$ cat src/rtl/instr_seq_ctrl.sv
// instr_seq_ctrl: fetch/decode sequencer for the 8-bit execute stage.
// Ports:
//   clk, reset (async, active low)
//   imem_req/imem_addr/imem_data/imem_valid : instruction fetch
//   flag_ex : {parity,ovf,zero,carry} feedback
//   op_dec/RW_dec/imm_dec/b_sel_imm/mem_* : execute controls
//   dec_valid/halted/ill_op : status
// Option: define SEQ_CALL_STACK_EN for the CALL/RET stack.
module instr_seq_ctrl #(
  parameter int PC_W     = 8,
  parameter int MEM_WAIT = 2,
  parameter int STK_D    = 4
) (
  input  logic            clk,
  input  logic            reset,
  output logic            imem_req,
  output logic [PC_W-1:0] imem_addr,
  input  logic [23:0]     imem_data,
  input  logic            imem_valid,
  input  logic [3:0]      flag_ex,
  output logic [4:0]      op_dec,
  output logic [4:0]      RW_dec,
  output logic [7:0]      imm_dec,
  output logic            b_sel_imm,
  output logic            mem_en_dec,
  output logic            mem_rw_dec,
  output logic            mem_mux_sel_dec,
  output logic            dec_valid,
  output logic            halted,
  output logic            ill_op
);

  typedef enum logic [1:0] {
    S_FETCH,
    S_DECODE,
    S_MEM,
    S_HALT
  } state_t;

  localparam logic [4:0] OP_BUB  = 5'b11000;
  localparam logic [4:0] OP_JMP  = 5'b11000;
  localparam logic [4:0] OP_JC   = 5'b11100;
  localparam logic [4:0] OP_JNC  = 5'b11101;
  localparam logic [4:0] OP_JZ   = 5'b11110;
  localparam logic [4:0] OP_JNZ  = 5'b11111;
  localparam logic [4:0] OP_LD   = 5'b10100;
  localparam logic [4:0] OP_ST   = 5'b10101;
  localparam logic [4:0] OP_HLT  = 5'b10001;
  localparam logic [4:0] OP_CALL = 5'b10010;
  localparam logic [4:0] OP_RET  = 5'b10000;

  state_t          state, state_n;
  logic [PC_W-1:0] pc, pc_n, pc_inc, tgt;
  logic [23:0]     ir;
  logic [3:0]      wcnt, wcnt_n;
  logic [4:0]      op;

  logic is_ld, is_st, is_hlt, is_call, is_ret;
  logic is_br, is_bad, is_bub, taken;
  logic call_tk, ret_tk, ret_ill;
  logic [PC_W-1:0] ret_pc;

  logic [4:0] d_op, d_rw;
  logic [7:0] d_imm;
  logic       d_bsel, d_men, d_mrw, d_mmux;

  logic unused_ok;
  assign unused_ok = ^{ir[13:8], flag_ex[3:2]};

  assign op        = ir[23:19];
  assign pc_inc    = pc + 1'b1;
  assign tgt       = PC_W'(ir[7:0]);
  assign imem_addr = pc;

  assign is_ld   = (op == OP_LD);
  assign is_st   = (op == OP_ST);
  assign is_hlt  = (op == OP_HLT);
  assign is_call = (op == OP_CALL);
  assign is_ret  = (op == OP_RET);
  assign is_br   = (op == OP_JMP) | (op[4:2] == 3'b111);
  assign is_bad  = (op == 5'b00011) | (op == 5'b01011)
                 | (op == 5'b10011);
  assign is_bub  = is_bad | is_hlt | is_call | is_ret;

  // Branch condition uses flags of the previous instruction.
  always_comb begin
    taken = 1'b0;
    unique case (1'b1)
      op == OP_JMP: taken = 1'b1;
      op == OP_JC:  taken = flag_ex[0];
      op == OP_JNC: taken = ~flag_ex[0];
      op == OP_JZ:  taken = flag_ex[1];
      op == OP_JNZ: taken = ~flag_ex[1];
      default:      taken = 1'b0;
    endcase
  end

`ifdef SEQ_CALL_STACK_EN
  localparam int SP_W = (STK_D > 1) ? $clog2(STK_D) : 1;
  localparam logic [SP_W:0] CNT_MAX = STK_D[SP_W:0];

  logic [PC_W-1:0] stk [STK_D];
  logic [SP_W-1:0] sp, sp_m1;
  logic [SP_W:0]   cnt;
  logic            push, pop;

  assign sp_m1   = sp - 1'b1;
  assign push    = (state == S_DECODE) & is_call;
  assign pop     = (state == S_DECODE) & is_ret
                 & (cnt != '0);
  assign call_tk = is_call;
  assign ret_tk  = is_ret;
  assign ret_pc  = (cnt != '0) ? stk[sp_m1] : '0;
  assign ret_ill = is_ret & (cnt == '0);

  // Circular stack: a push when full overwrites the oldest slot.
  always_ff @(posedge clk or negedge reset) begin
    if (!reset) begin
      sp  <= '0;
      cnt <= '0;
      for (int i = 0; i < STK_D; i++) stk[i] <= '0;
    end else if (push) begin
      stk[sp] <= pc_inc;
      sp      <= sp + 1'b1;
      if (cnt != CNT_MAX) cnt <= cnt + 1'b1;
    end else if (pop) begin
      sp  <= sp_m1;
      cnt <= cnt - 1'b1;
    end
  end
`else
  assign call_tk = 1'b0;
  assign ret_tk  = 1'b0;
  assign ret_pc  = '0;
  assign ret_ill = 1'b0;
`endif

  always_comb begin
    d_op   = OP_BUB;
    d_rw   = '0;
    d_imm  = '0;
    d_bsel = 1'b0;
    d_men  = 1'b0;
    d_mrw  = 1'b0;
    d_mmux = 1'b0;
    unique case (1'b1)
      is_bub: begin
      end
      is_br: begin
        d_op  = op;
        d_imm = ir[7:0];
      end
      default: begin
        d_op   = op;
        d_rw   = ir[18:14];
        d_imm  = ir[7:0];
        d_bsel = (op[4:3] == 2'b01);
        d_men  = is_ld | is_st;
        d_mrw  = is_st;
        d_mmux = is_ld;
      end
    endcase
  end

  always_comb begin
    state_n         = state;
    pc_n            = pc;
    wcnt_n          = wcnt;
    imem_req        = 1'b0;
    dec_valid       = 1'b0;
    halted          = 1'b0;
    ill_op          = 1'b0;
    op_dec          = OP_BUB;
    RW_dec          = '0;
    imm_dec         = '0;
    b_sel_imm       = 1'b0;
    mem_en_dec      = 1'b0;
    mem_rw_dec      = 1'b0;
    mem_mux_sel_dec = 1'b0;
    if (state == S_DECODE || state == S_MEM) begin
      op_dec          = d_op;
      RW_dec          = d_rw;
      imm_dec         = d_imm;
      b_sel_imm       = d_bsel;
      mem_en_dec      = d_men;
      mem_rw_dec      = d_mrw;
      mem_mux_sel_dec = d_mmux;
    end
    unique case (state)
      S_FETCH: begin
        imem_req = 1'b1;
        if (imem_valid) state_n = S_DECODE;
      end
      S_DECODE: begin
        dec_valid = 1'b1;
        ill_op    = is_bad | ret_ill;
        state_n   = S_FETCH;
        unique case (1'b1)
          is_hlt:          state_n = S_HALT;
          taken | call_tk: pc_n    = tgt;
          ret_tk:          pc_n    = ret_pc;
          default:         pc_n    = pc_inc;
        endcase
        if ((is_ld | is_st) && MEM_WAIT != 0) begin
          state_n = S_MEM;
          wcnt_n  = 4'(MEM_WAIT - 1);
        end
      end
      S_MEM: begin
        if (wcnt == '0) state_n = S_FETCH;
        else            wcnt_n  = wcnt - 1'b1;
      end
      S_HALT: begin
        halted = 1'b1;
      end
    endcase
  end

  always_ff @(posedge clk or negedge reset) begin
    if (!reset) begin
      state <= S_FETCH;
      pc    <= '0;
      ir    <= '0;
      wcnt  <= '0;
    end else begin
      state <= state_n;
      pc    <= pc_n;
      wcnt  <= wcnt_n;
      if (state == S_FETCH && imem_valid) ir <= imem_data;
    end
  end

endmodule

$ cat config.mk
export PLATFORM = asap7
export DESIGN_NAME = instr_seq_ctrl
export DESIGN_NICKNAME = d
export VERILOG_FILES = /design/src/rtl/instr_seq_ctrl.sv
export SDC_FILE = /design/constraint.sdc
export NUM_CORES = 1
export LEC_CHECK = 0
export BUFFER_PORTS_ARGS = -buffer_cell BUFx2_ASAP7_75t_R
export CORE_MARGIN = 2.5
export CORE_UTILIZATION = 57
export CORNER = BC
export DETAILED_ROUTE_END_ITERATION = 10
export PLACE_DENSITY_LB_ADDON = 0.2
export REMOVE_ABC_BUFFERS = 1
export SYNTH_ARGS = -nofsm -noshare
export SYNTH_HDL_FRONTEND = slang
export SYNTH_SLANG_ARGS = --single-unit
$ cat constraint.sdc
# times in ps, capacitances in fF
create_clock -name clk -period 390 [get_ports clk]
set_input_delay 19.5 -clock clk [delete_from_list [all_inputs] [get_ports clk]]
set_output_delay 19.5 -clock clk [all_outputs]
set_load 5 [all_outputs]
# After elaboration in Yosys (flattened, before gate mapping)
# Cells that the tools add are included.
[totals]
reg_bits = 38
latchBits = 0
ramBits = 0
romBits = 0
output_inout_bits = 34
word_cells = 80
memories = 0
[op_classes]
n_addsub = 2
mul = 0
n_div = 0
magnitude_cmp = 0
n_eq_ne = 22
shift = 0
muxes = 33
bitwise = 10
n_reduce_logical = 9
[op_table]
columns = ["cell", "count"]
rows = [
  ["$eq A5 B5 Y1 const B", 11],
  ["$mux W5", 5],
  ["$mux W1", 16],
  ["$mux W8", 2],
  ["$pmux W8 S2", 1],
  ["$add A8 B1 Y8 const B", 1],
  ["$mux W2", 4],
  ["$mux W4", 2],
  ["$pmux W4 S2", 1],
  ["$or A1 B1 Y1", 7],
  ["$ne A2 B2 Y1 const B", 3],
  ["$pmux W2 S3", 1],
  ["$reduce_and A3 Y1", 2],
  ["$eq A5 B2 Y1 const B", 1],
  ["$eq A5 B4 Y1 const B", 1],
  ["$pmux W1 S5", 1],
  ["$eq A2 B1 Y1 const B", 2],
  ["$eq A2 B2 Y1 const B", 2],
  ["$logic_not A4 Y1", 1],
  ["$sub A4 B1 Y4 const B", 1],
  ["$eq A3 B3 Y1 const B", 1],
  ["$not A1 Y1", 3],
  ["$reduce_bool A3 Y1", 1],
  ["$logic_not A2 Y1", 1],
  ["5 further kinds", 5],
]

# Logic depth before layout (Yosys ltp)
# Gate-level depths: netlist of run 1.
[depth]
ltp_word = 8
ltp_mapped = 7
depth_no_buf = 5

# Least setup slack after synthesis of run 1
# No wires, ideal clock.
[synth_path]
path_type = "flip-flop to flip-flop"
from = "register ir[23]"
to = "register pc[1], in the netlist imem_addr[1]"
arrival_ps = 184.3
required_ps = 375.1
path_slack_ps = 190.8
path_stages_with_launch = 7
path_buffers = 1
cell_sequence = "DFFASRHQNx1 > INVx1 > AND5x2 > NOR2x2 > BUFx4f > NAND3x1 > AND4x1"
[synth_via]
elab_chain_len = 3
word_cells_on_any_way = 10
cone_classes = "6 x eq/ne; 2 x mux; 1 x bitwise; 1 x reduce/logical"
[synth_lines]
columns = ["item", "line_no", "text"]
rows = [
  ["from (decl)", "54", "logic [23:0] ir;"],
  ["from (signal assigned)", "229", "if (state == S_FETCH && imem_valid) ir <= imem_data;"],
  ["$eq A5 B5 Y1, or another cell as far along", "93", "op == OP_JNZ: taken = ~flag_ex[1];"],
  ["$pmux W1 S5 / $not A1 Y1 (equally long branches)", "-", ""],
  ["$pmux W8 S2 / $reduce_and A2 Y1 (equally long branches)", "-", ""],
  ["to (signal assigned)", "227", "pc <= pc_n;"],
  ["to (decl)", "53", "logic [PC_W-1:0] pc, pc_n, pc_inc, tgt;"],
]
# Parallel ways exist; a longest one is shown, timed or not.
# A chain may end at the register's enable or synchronous reset.

# Final worst setup path of run 1
[layout_path]
from = "register ir[19]"
to = "output port op_dec[3]"
[layout_via]
elab_chain_len = 8
word_cells_on_any_way = 13
cone_classes = "6 x eq/ne; 2 x mux; 5 x bitwise"
[layout_lines]
columns = ["item", "line_no", "text"]
rows = [
  ["$eq A5 B2 Y1 / $eq A5 B4 Y1 (equally long branches)", "81", "assign is_bad = (op == 5'b00011) | (op == 5'b01011)"],
  ["$or A1 B1 Y1", "81", ""],
  ["$or A1 B1 Y1", "82", "| (op == 5'b10011);"],
  ["$or A1 B1 Y1 (2 in a row)", "83", "assign is_bub = is_bad | is_hlt | is_call | is_ret;"],
  ["$or A1 B1 Y1 *", "83", ""],
  ["$mux W5 *", "146", "unique case (1'b1)"],
  ["$mux W5 *", "180", "if (state == S_DECODE || state == S_MEM) begin"],
  ["to (decl)", "21", "output logic [4:0] op_dec,"],
]
# Mark *: on every way between the ends. The rest lies on a longest branch, timed or not.

==> results summary, run 1 <==
The post-route core utilization came out at 77.95%. The fraction of registers with async set or reset after synthesis came out at 100.0%. Across every metal layer, demand over resource in global routing totals approximately 5.5%. The number of remaining DRC errors came out at 0. The sum of net half-perimeters after detailed placement is 497.8 um.

The clock buffer count from CTS came out at 5. By startpoint and endpoint, the worst setup path is classified as register to output port. The cell at the root of the clock tree is BUFx2.

The area share of fa/ha/maj cells after synthesis is 0%. The mean number of vias per cell came out at around 6.3. Sorting the synthesized cells by area gives the leading types as DFFASRHQNx1 42%, NOR2x1 13%, AO21x1 9.3%.

The worst clock skew came out at about 3.1 ps. Cells with a size suffix above 1 make up 35.56% of the layout. The synthesized design spends more area on one cell type than any other, namely DFFASRHQNx1.

At the worst endpoint, the required time is 371 ps. The static leakage power is between 15 and 20 nW. The signal on the critical path passes through NOR2x1 -> AND2x2 -> AO21x1 -> AO21x1 -> OR2x2 -> BUFx2. The finished cells cover between 30 and 40 sq um. The complex-gate fraction of the synthesized area is between 15 and 20%. The number of top-level pins came out at 65. In this design, the critical path's most frequently occurring cell is AO21x1. The total of endpoints with negative setup slack in the final report is 0. The path depth of the worst reg2reg path is 4.

The number of global-route vias before repair came out at 2095. The largest individual stage delay along the critical path comes from the cell DFFASRHQNx1. The placed instances occupy a cell area of between 30 and 40 sq um. The worst path uses 73.33% of the clock period. The distinct cell type count of the synthesized netlist is 34. The iteration count of the initial detailed-routing pass came out at 4. The clock-pin slew on the worst setup and hold paths is 25 ps.

TritonCTS built the clock tree. The number of max-cap violations is 0. The average footprint of a synthesized cell came out at 0.1368 sq um. The net count reported at finish is 345. At the worst endpoint, the arrival time is about 270 ps. The time the final worst path needs with I/O delays and setup came out at 286.0 ps. The largest fanout on the critical path is 11. The total overflow left after global routing is 0.

The area of the die came out at 147.6 sq um. The area fraction of the dominant cell type after synthesis came out at a little over two fifths. The design draws 0.8964 mW. The number of buffers inserted by port buffering is 56. After the first detailed-routing iteration, the DRC count stood at 93. From synthesis to final layout, the design area changed by 27.78%. The post-CTS setup buffer count came out at 0. The setup check on the worst reg-to-reg path leaves a slack of 168 ps. The max-slew violation count is 0. The start of the worst register-to-register path is ir[19]. STA classifies the critical path endpoint as an output port. Wires add up to approximately 680 um. The core region is 47.75 sq um.

The area taken by flip-flops and latches came out at around 12 sq um. The number of warnings reported in the yosys synthesis log is 1. The wire length of the first global-routing pass is 1050 um. Setup repair after global routing left no endpoint under its margin.

The instance count of the mapped netlist is 213. The fill cell total of the finished layout is between 200 and 300. The register area share after synthesis came out at between 40% and 50%. The flip-flop cell with the highest count after synthesis is DFFASRHQNx1. At the pin with the least slew margin, the transition time is 114.2 ps. The worst max-slew margin expressed relative to the limit is approximately 64%. The initial core utilization is 61.01%.

Dividing the detail-routed wire length by the instance count gives 1.849 um. The worst hold endpoint is ir[16]. Summing the areas of all and, or, nand and nor instances in the mapped netlist gives 30.88% of the synthesized area. The multi-input combinational cell area came out at 14.77 sq um. The detailed-route via count came out at 2290. The number of routed nets with antenna violations came out at 0. Entering global routing, the biggest net connects 33 pins. The worst hold path belongs to the class primary input to register. The longest clock path from root to sink contains 2 buffers.

The maximum achievable frequency came out at 3496 MHz. The total of flip-flops plus latches after synthesis came out at 32. STA classifies the critical path startpoint as a register. Among all cell types in the netlist, the one instantiated most often is NOR2x1. Among cell families on the critical path, the largest total delay comes from flip-flops. The cell area after technology mapping is approximately 29 sq um. The longest individual stage delay on the worst path is between 70 and 80 ps. The hold violation count in the final report is 0. The height of the die came out at approximately 12 um. The die extent in x came out at 12.15 um. The number of cells on the worst hold path came out at 3.

The capture point of the worst reg-to-reg path is imem_addr[1]. 0 antenna diodes ended up in the layout. The post-route setup TNS is 0 ps. The xor and xnor area share after synthesis came out at less than 1%. The initialized floorplan defines 25 standard-cell rows. After synthesis, the largest family of logic cells by area is simple AND/OR/NAND/NOR gates. The flow ran to the end, and the final reports show no timing, DRC or antenna violations. The startpoint identified for the worst hold timing path is imem_data[16]. The number of buffers and inverters on the critical path is 1. The number of sinks on the clock net came out at 32. The final RePlAce weighted congestion came out at around 0.54. Gates resized during post-CTS repair numbered 0. The total power divided by cell area came out at 24080 nW/um^2.

The clock tree synthesis step divided the H-tree into 2 levels. The commonest cells after synthesis are 42 x NOR2x1, 32 x DFFASRHQNx1, 31 x AO21x1, 19 x INVx1, 11 x NAND2x1. The source-to-sink clock delay at the later pin of the worst-skew pair came out at around 38 ps.

The peak supply drop came out at 4.350 mV.
[worst min-delay path: cells and delay by family]
kind                   cells  cell delay (ps)
AO/OA/AOI/OAI              1               14
buffers and inverters      2               22
[cells by family (layout without fill, tap and decap cells)]
group / after synthesis / after routing
compound gates: 54 / 54
xor+xnor: 1 / 1
other cells: 1 / 32
simple gates: 92 / 92
flops: 32 / 32
buf+inv: 33 / 104
[worst max-delay path by stage]
stage | startpoint | endpoint | slack [ps] | cells past startpoint
finish | ir[19] | op_dec[3] | 104 | 6
global route | ir[19] | op_dec[3] | 97 | 6
CTS | ir[19] | op_dec[3] | 105 | 6
detailed placement | ir[19] | op_dec[3] | 149 | 6
global placement | ir[19] | op_dec[3] | 150 | 6
floorplan | ir[19] | op_dec[3] | 177 | 5
[metal layers]
metal	part of all wire [%]	global-route usage (%)	wire length (um)
M5	5.9	2.182	40
M6	0	0	0
M4	12	3.690	83
M7	0	0	0
M2	33	10.42	225
M3	48	10.68	325
[where the power goes]
part	internal (mW)	switching (mW)	leakage [nW]	total, mW
registers	0.185	0.0910	3.56	0.276
clock network	0.0632	0.0443	0.826	0.108
logic	0.210	0.303	13.6	0.513
total	0.458	0.439	18.0	0.896
[state kept, by name, summed over array words and instances, names as in the netlist]
signal and count:
ir 18, imem_addr 8, wcnt 4, state 2
[per-stage QoR]
step,hold slack [ps],cells,setup WS [ps]
floorplan,2.597,231,177.3
global placement,34.26,338,150.1
detailed placement,34.47,338,149.3
CTS,2.566,365,104.9
global route,0.9864,365,96.57
finish,2.566,365,104.0
[cell type report]
type / instances / area share (%)
tap: 50 / 3.917
inverter: 20 / 2.429
clock buffer: 8 / 2.703
sequential: 32 / 32.59
timing repair buffer: 76 / 14.92
multi-input combinational: 147 / 39.68
tie: 32 / 3.760
[placed cells by master, fill, tap and decap left out, drive strengths merged]
| master | instances |
|---|---|
| AO21 | 31 |
| OA211 | 8 |
| TIEHI | 32 |
| OA31 | 1 |
| NAND3 | 6 |
| OAI21 | 1 |
| AO221 | 1 |
| AOI211 | 2 |
| OR5 | 2 |
| DFFASRHQN | 32 |
| INV | 20 |
| NAND2 | 12 |
| OR3 | 10 |
| AND5 | 1 |
| XNOR2 | 1 |
| AND2 | 4 |
| OAI22 | 1 |
| AOI21 | 3 |
| OR2 | 4 |
| AND3 | 5 |
| AND4 | 2 |
| NOR2 | 43 |
| BUF | 84 |
| OA21 | 5 |
| AO32 | 1 |
| OR4 | 3 |
[repair_timing]
item,in CTS,in global routing
hold endpoints to repair,44,0
hold buffers,19,0
endpoints found under the setup margin,0,0
Note: power is estimated with default switching activity, not from simulation.
==> inputs of run 2 (changes only) <==
- CORE_UTILIZATION: 57 -> 53
- clock period: 390 -> 290 ps (I/O delays scaled with it)
==> results summary, run 2 (synthesis gave the netlist of run 1 again) <==
The detailed-route via count is 2276 (-0.61%). The number of inserted diodes is 0 (unchanged). The data arrival time of the worst path is 250 ps (-16 ps).

The clock-pin slew on the worst setup and hold paths is 20 ps (-5 ps). In the layout the commonest cells are 95 x BUFx2, 42 x NOR2x1, 32 x DFFASRHQNx1, 32 x TIEHIx1, 31 x AO21x1. The M3 wirelength from detailed routing is 332 um (+2.2%). The number of hold-repair buffers added at the cts stage came out at 23 (+4).

The post-CTS setup buffer count is 0 (unchanged). The total of endpoints with negative setup slack in the final report is 0 (unchanged). The maximum achievable frequency came out at 3775 MHz.

The multi-input combinational cell area came out at 14.77 sq um (unchanged). The fill cell total of the finished layout came out at 300 (+17%). The area taken by flip-flops and latches came to 12.13 sq um (unchanged).

The fraction of final layout cells with drive strength greater than 1 is 38.11% (+2.6 points). The most critical setup path has its startpoint at ir[20]. The total routing usage reported by global routing was 5.262% (-0.24 points). The number of max-cap violations is 0 (unchanged). The number of gates given a new drive strength after cts came out at 0 (unchanged).

The source-to-sink clock delay at the later pin of the worst-skew pair came to 37 ps (-2 ps). The total power divided by cell area was 30190 nW/um^2 (+25%). The routed length on M2 is 217 um (-3.6%). The pin count of the biggest net entering global routing is 37 (+12%). In this run the critical register-to-register path is launched from ir[21].

The number of flip-flops under the largest register name is 18 (unchanged). The iteration count of the initial detailed-routing pass came out at 4 (unchanged). The area of the die was 154.1 sq um (+4.4%). The largest fanout on the critical path came to 11 (unchanged).

The number of routed nets with antenna violations is 0 (unchanged). The M4 wire length came out at 87 um (+4.8%). The time the final worst path needs with I/O delays and setup is roughly 260 ps. The number of top-level pins was 65 (unchanged). The critical path startpoint category is a register.

The wire length of the first global-routing pass was 1034 um (-1.5%). The instance area after placement is 34.98 sq um (+0.42%). The static leakage power is 18.11 nW (+0.67%).

TritonCTS built the clock tree. The total congestion overflow came out at 0 (unchanged). The post-route setup TNS came out at 0 ps (unchanged). The total wire length came to 680 um (+0.74%). The wire length per cell came out at 1.789 um (-3.2%). The number of global-route vias before repair came out at 2111 (+0.76%).

Ranked by flip-flop count, first place goes to ir. Traced cell by cell, the critical path runs through NOR2x1 -> AND2x2 -> AO21x1 -> AO21x1 -> OR2x2 -> BUFx2. The height of the die is 12.41 um (+2.2%). The mean number of vias per cell came out at 5.989 (-4.5%). The net count reported at finish came out at 361 (+4.6%). The worst clock skew came out at 2.585 ps (-0.5189 ps).

The number of remaining DRC errors is 0 (unchanged). The slowest stage of the critical path belongs to the cell DFFASRHQNx1. The number of standard-cell rows in the floorplan is 26 (+4.0%). The root buffer cell chosen for the clock tree is BUFx2. The final design area excluding fillers is 37.82 sq um (+1.6%). The run finished with clean final reports.

The number of design-rule violations left by the first detailed-router iteration is 66 (-29%). The area of the core is 51.55 sq um (+8.0%). The sum of net half-perimeters after detailed placement is 503.5 um (+1.1%). The final RePlAce weighted congestion was 0.5238 (-2.5%). The leading cell type in the layout, fill and taps excluded is BUFx2.

The tightest min-delay check is of the primary input to register type. The initial core utilization came out at 56.50% (-4.5 points). The peak supply drop is 5.543 mV (+27%). The worst hold path begins at imem_data[21]. The longest individual stage delay on the worst path came to 70 ps (-6 ps).

The slew of the pin with the lowest slew margin is 101.5 ps (-12.71 ps). The layout-stage area growth over the synthesis result is 29.83%. The worst max-slew margin expressed relative to the limit came out at 68.29% (+4.0 points). The max-slew violation count is 0 (unchanged). The worst setup path is captured at an output port.

The worst setup path is of the register to output port kind. The hold violation count in the final report was 0 (unchanged). The die extent in x came out at 12.41 um (+2.2%). The cell type with the highest occurrence count on the critical path is AO21x1.

The worst endpoint required time is 276 ps (-95 ps). The clock buffer count from CTS is 5 (unchanged). The maximum buffer depth of the clock tree was 2 (unchanged).

The number of sinks on the clock net is 32 (unchanged). The number of buffers inserted by port buffering came out at 56 (unchanged). The H-tree depth is 2 (unchanged). The final cycle utilization of the critical path is roughly 91%. Setup repair after global routing left no endpoint under its margin.
==> run 2: worst max-delay path, delay by kind of cell (launching register included) <==
kind,cells,cell delay (ps)
and+or+nand+nor,3,64
DFF,1,70
buffers and inverters,1,19
AOI/OAI and AO/OA,2,59
==> run 2: area by class of cell <==
type / count / area share (%)
clock buffer: 5 / 0.9638
inverter: 20 / 2.390
multi-input combinational: 147 / 39.05
sequential: 32 / 32.07
tap: 52 / 4.009
tie: 32 / 3.701
timing repair buffer: 92 / 17.81
==> run 2: stage by stage <==
stage	setup WS (ps)	hold slack, ps	power, mW	cells	utilization (%)
floorplan	80.61	-2.404	0.9019	231	-
global placement	69.91	29.19	1.055	341	67.85
detailed placement	67.72	29.40	1.062	341	67.85
CTS	25.38	0.05227	1.141	369	71.80
global route	15.75	0.07108	1.181	380	73.36
finish	25.11	1.525	1.142	380	73.36
==> run 2: power breakdown <==
| part | internal, mW | switching (mW) |
|---|---|---|
| clock network | 0.0234 | 0.0510 |
| logic | 0.288 | 0.418 |
| registers | 0.249 | 0.113 |
==> run 2: final timing paths <==
path / endpoint / cells past startpoint / slack, ps
worst max-delay path: op_dec[3] / 6 / 25
max in group asynchronous: ir[5] / 2 / 264
worst min register to register: wcnt[1] / 1 / 45
min in group asynchronous: imem_addr[3] / 2 / 3
worst min-delay path: ir[21] / 3 / 2
worst max register to register: imem_addr[1] / 5 / 70
==> run 2: layer usage <==
| metal | vias up | share of wire (%) | track usage, % |
|---|---|---|---|
| M6 | 0 | 0 | 0 |
| M2 | 1201 | 32 | 9.551 |
| M7 | - | 0 | 0 |
| M4 | 40 | 13 | 3.562 |
| M1 | 911 | - | - |
| M5 | 0 | 6.5 | 1.818 |
| M3 | 124 | 49 | 10.77 |
==> inputs of run 3 (changes only) <==
- RECOVER_POWER: default -> 100
==> results summary, run 3 (synthesis gave the netlist of run 1 again) <==
The run finished with clean final reports. The slowest stage of the critical path belongs to the cell DFFASRHQNx1. The total routing usage reported by global routing is 5.262% (unchanged). The path class of the tightest hold or removal check is primary input to register. The max-slew violation count is 0 (unchanged). The wire length of the first global-routing pass is 1034 um (unchanged). The critical path startpoint category is a register.

The number of global-route vias before repair is 2111 (unchanged). The register with the most flip-flops in the final layout is ir. The number of inserted diodes came out at 0 (unchanged).

The fraction of final layout cells with drive strength greater than 1 is 37.20% (-0.91 points). The pin count of the biggest net entering global routing was 37 (unchanged). The static leakage power came to 17.90 nW (-1.1%). The area of the core is 51.55 sq um (unchanged). The library cells used most frequently in the layout, excluding fill and tap cells, are 96 x BUFx2, 43 x NOR2x1, 32 x DFFASRHQNx1, 32 x TIEHIx1, 31 x AO21x1. The net count reported at finish came out at 361 (unchanged). The number of sinks on the clock net came out at 32 (unchanged). The number of buffers inserted by port buffering came out at 56 (unchanged). The routed length on M2 came out at 209 um (-3.7%). The area of the die is 154.1 sq um (unchanged). The TritonCTS clock tree is built.

The slew of the pin with the lowest slew margin came out at 130.7 ps (+29.20 ps). The cell at the root of the clock tree is BUFx2. The number of remaining DRC errors is 0 (unchanged).

The number of flip-flops under the largest register name came to 18 (unchanged). The largest fanout on the critical path is 11 (unchanged). The wire length per cell was 1.782 um (-0.44%). The layout-stage area growth over the synthesis result is 28.78%.

The total of endpoints with negative setup slack in the final report is 0 (unchanged). The final RePlAce weighted congestion is 0.5238 (unchanged). Among the stages of the critical path, the cell type that occurs most often is AO21x1. The clock buffer count from CTS came out at 5 (unchanged). The register-to-register setup slack is 42 ps (-28 ps). The instance area after placement came out at 34.98 sq um (unchanged). The number of design-rule violations left by the first detailed-router iteration is 62 (-6.1%). The final design area excluding fillers is 37.51 sq um (-0.81%). The leading cell type in the layout, fill and taps excluded is BUFx2. The maximum buffer depth of the clock tree is 2 (unchanged). The buffer and inverter count on the worst path is 1 (unchanged). The initial core utilization is 56.50% (unchanged). The peak supply drop came out at 5.536 mV (-0.14%). The time the final worst path needs with I/O delays and setup is 262.5 ps (-2.346 ps). The die extent in x is 12.41 um (unchanged).

The worst max-slew margin expressed relative to the limit is 59.16% (-9.1 points). The H-tree depth is 2 (unchanged). The final cycle utilization of the critical path came out at 90.53% (-0.81 points). The worst clock skew is 2.637 ps (+0.05138 ps).

The total wire length is 677 um (-0.44%). The sum of net half-perimeters after detailed placement is 503.5 um (unchanged). The type of element capturing the critical path is an output port. The M3 wirelength from detailed routing is 330 um (-0.60%). The family with the most delay on the worst path is flip-flops.

Walking the worst path, the cells encountered are NOR2x1 -> AND2x2 -> AO21x1 -> AO21x1 -> OR2x2 -> BUFx2. The iteration count of the initial detailed-routing pass is 4 (unchanged). The data arrival time of the worst path is 248 ps (-2 ps). The detailed-route via count was 2276 (unchanged). The longest individual stage delay on the worst path came out at 68 ps (-2 ps).

The M4 wire length came out at 93 um (+6.9%). The number of standard-cell rows in the floorplan is 26 (unchanged). The clock-pin slew on the worst setup and hold paths came to 20 ps (about the same). The mean number of vias per cell is 5.989 (unchanged). The total congestion overflow came out at 0 (unchanged). The post-route setup TNS came to 0 ps (unchanged).

The total power divided by cell area came out at 30200 nW/um^2 (about the same). The hold violation count in the final report came out at 0 (unchanged). The number of max-cap violations came out at 0 (unchanged). The height of the die came out at 12.41 um (unchanged).

The worst endpoint required time was 276 ps (about the same). The maximum achievable frequency was 3809 MHz (+0.89%). The source-to-sink clock delay at the later pin of the worst-skew pair came out at 37 ps (about the same). The critical setup path kind is register to output port.

Setup repair after global routing left no endpoint under its margin. The number of top-level pins came out at 65 (unchanged). The number of routed nets with antenna violations is 0 (unchanged).
run 3: final timing paths:
path | start | end | cells after the start
max | ir[20] | op_dec[3] | 6
max reg2reg | ir[23] | imem_addr[1] | 5
max in group asynchronous | reset | ir[21] | 2
min | imem_data[21] | ir[21] | 3
min reg2reg | wcnt[1] | wcnt[1] | 1
min in group asynchronous | reset | imem_addr[3] | 2
run 3: worst reg2reg max path: cells and delay by family (launching register included):
family	cells	stage delay, ps
buffers and inverters	1	26
flip-flops	1	60
AND/OR/NAND/NOR	4	151
run 3: layout make-up:
class | count | area (sq um)
multi-input combinational | 147 | 14.48
fill | 300 | 14.04
tie | 32 | 1.400
clock buffer | 5 | 0.3645
tap | 52 | 1.516
timing repair buffer | 92 | 6.721
inverter | 20 | 0.9040
sequential | 32 | 12.13
run 3: per-layer routing:
layer	global-route usage [%]	part of all wire, %	up-vias
M4	3.562	14	40
M1	-	-	911
M2	9.551	31	1189
M6	0	0	0
M3	10.77	49	136
M5	1.818	6.4	0
M7	0	0	-
run 3: what timing repair did:
item                                    in CTS  in global routing
resized for setup                            0                  0
endpoints found under the setup margin       0                  0
hold buffers                                23                 11
setup buffers                                0                  0
endpoints found under the hold margin       50                 11
run 3: power breakdown:
part | total [mW] | switching, mW | internal [mW] | leakage (nW)
combinational | 0.699 | 0.414 | 0.285 | 14.1
clock | 0.0748 | 0.0513 | 0.0234 | 0.217
sequential | 0.359 | 0.110 | 0.249 | 3.56
total | 1.13 | 0.575 | 0.558 | 17.9
run 3: through the flow:
stage | util [%] | cells | total power, mW | setup WS (ps) | hold WS (ps)
finish | 72.77 | 380 | 1.133 | 27.46 | 1.388
CTS | 71.80 | 369 | 1.141 | 25.38 | 0.05227
global route | 72.77 | 380 | 1.173 | 17.26 | 0.04965
global placement | 67.85 | 341 | 1.055 | 69.91 | 29.19
detailed placement | 67.85 | 341 | 1.062 | 67.72 | 29.40
floorplan | - | 231 | 0.9019 | 80.61 | -2.404
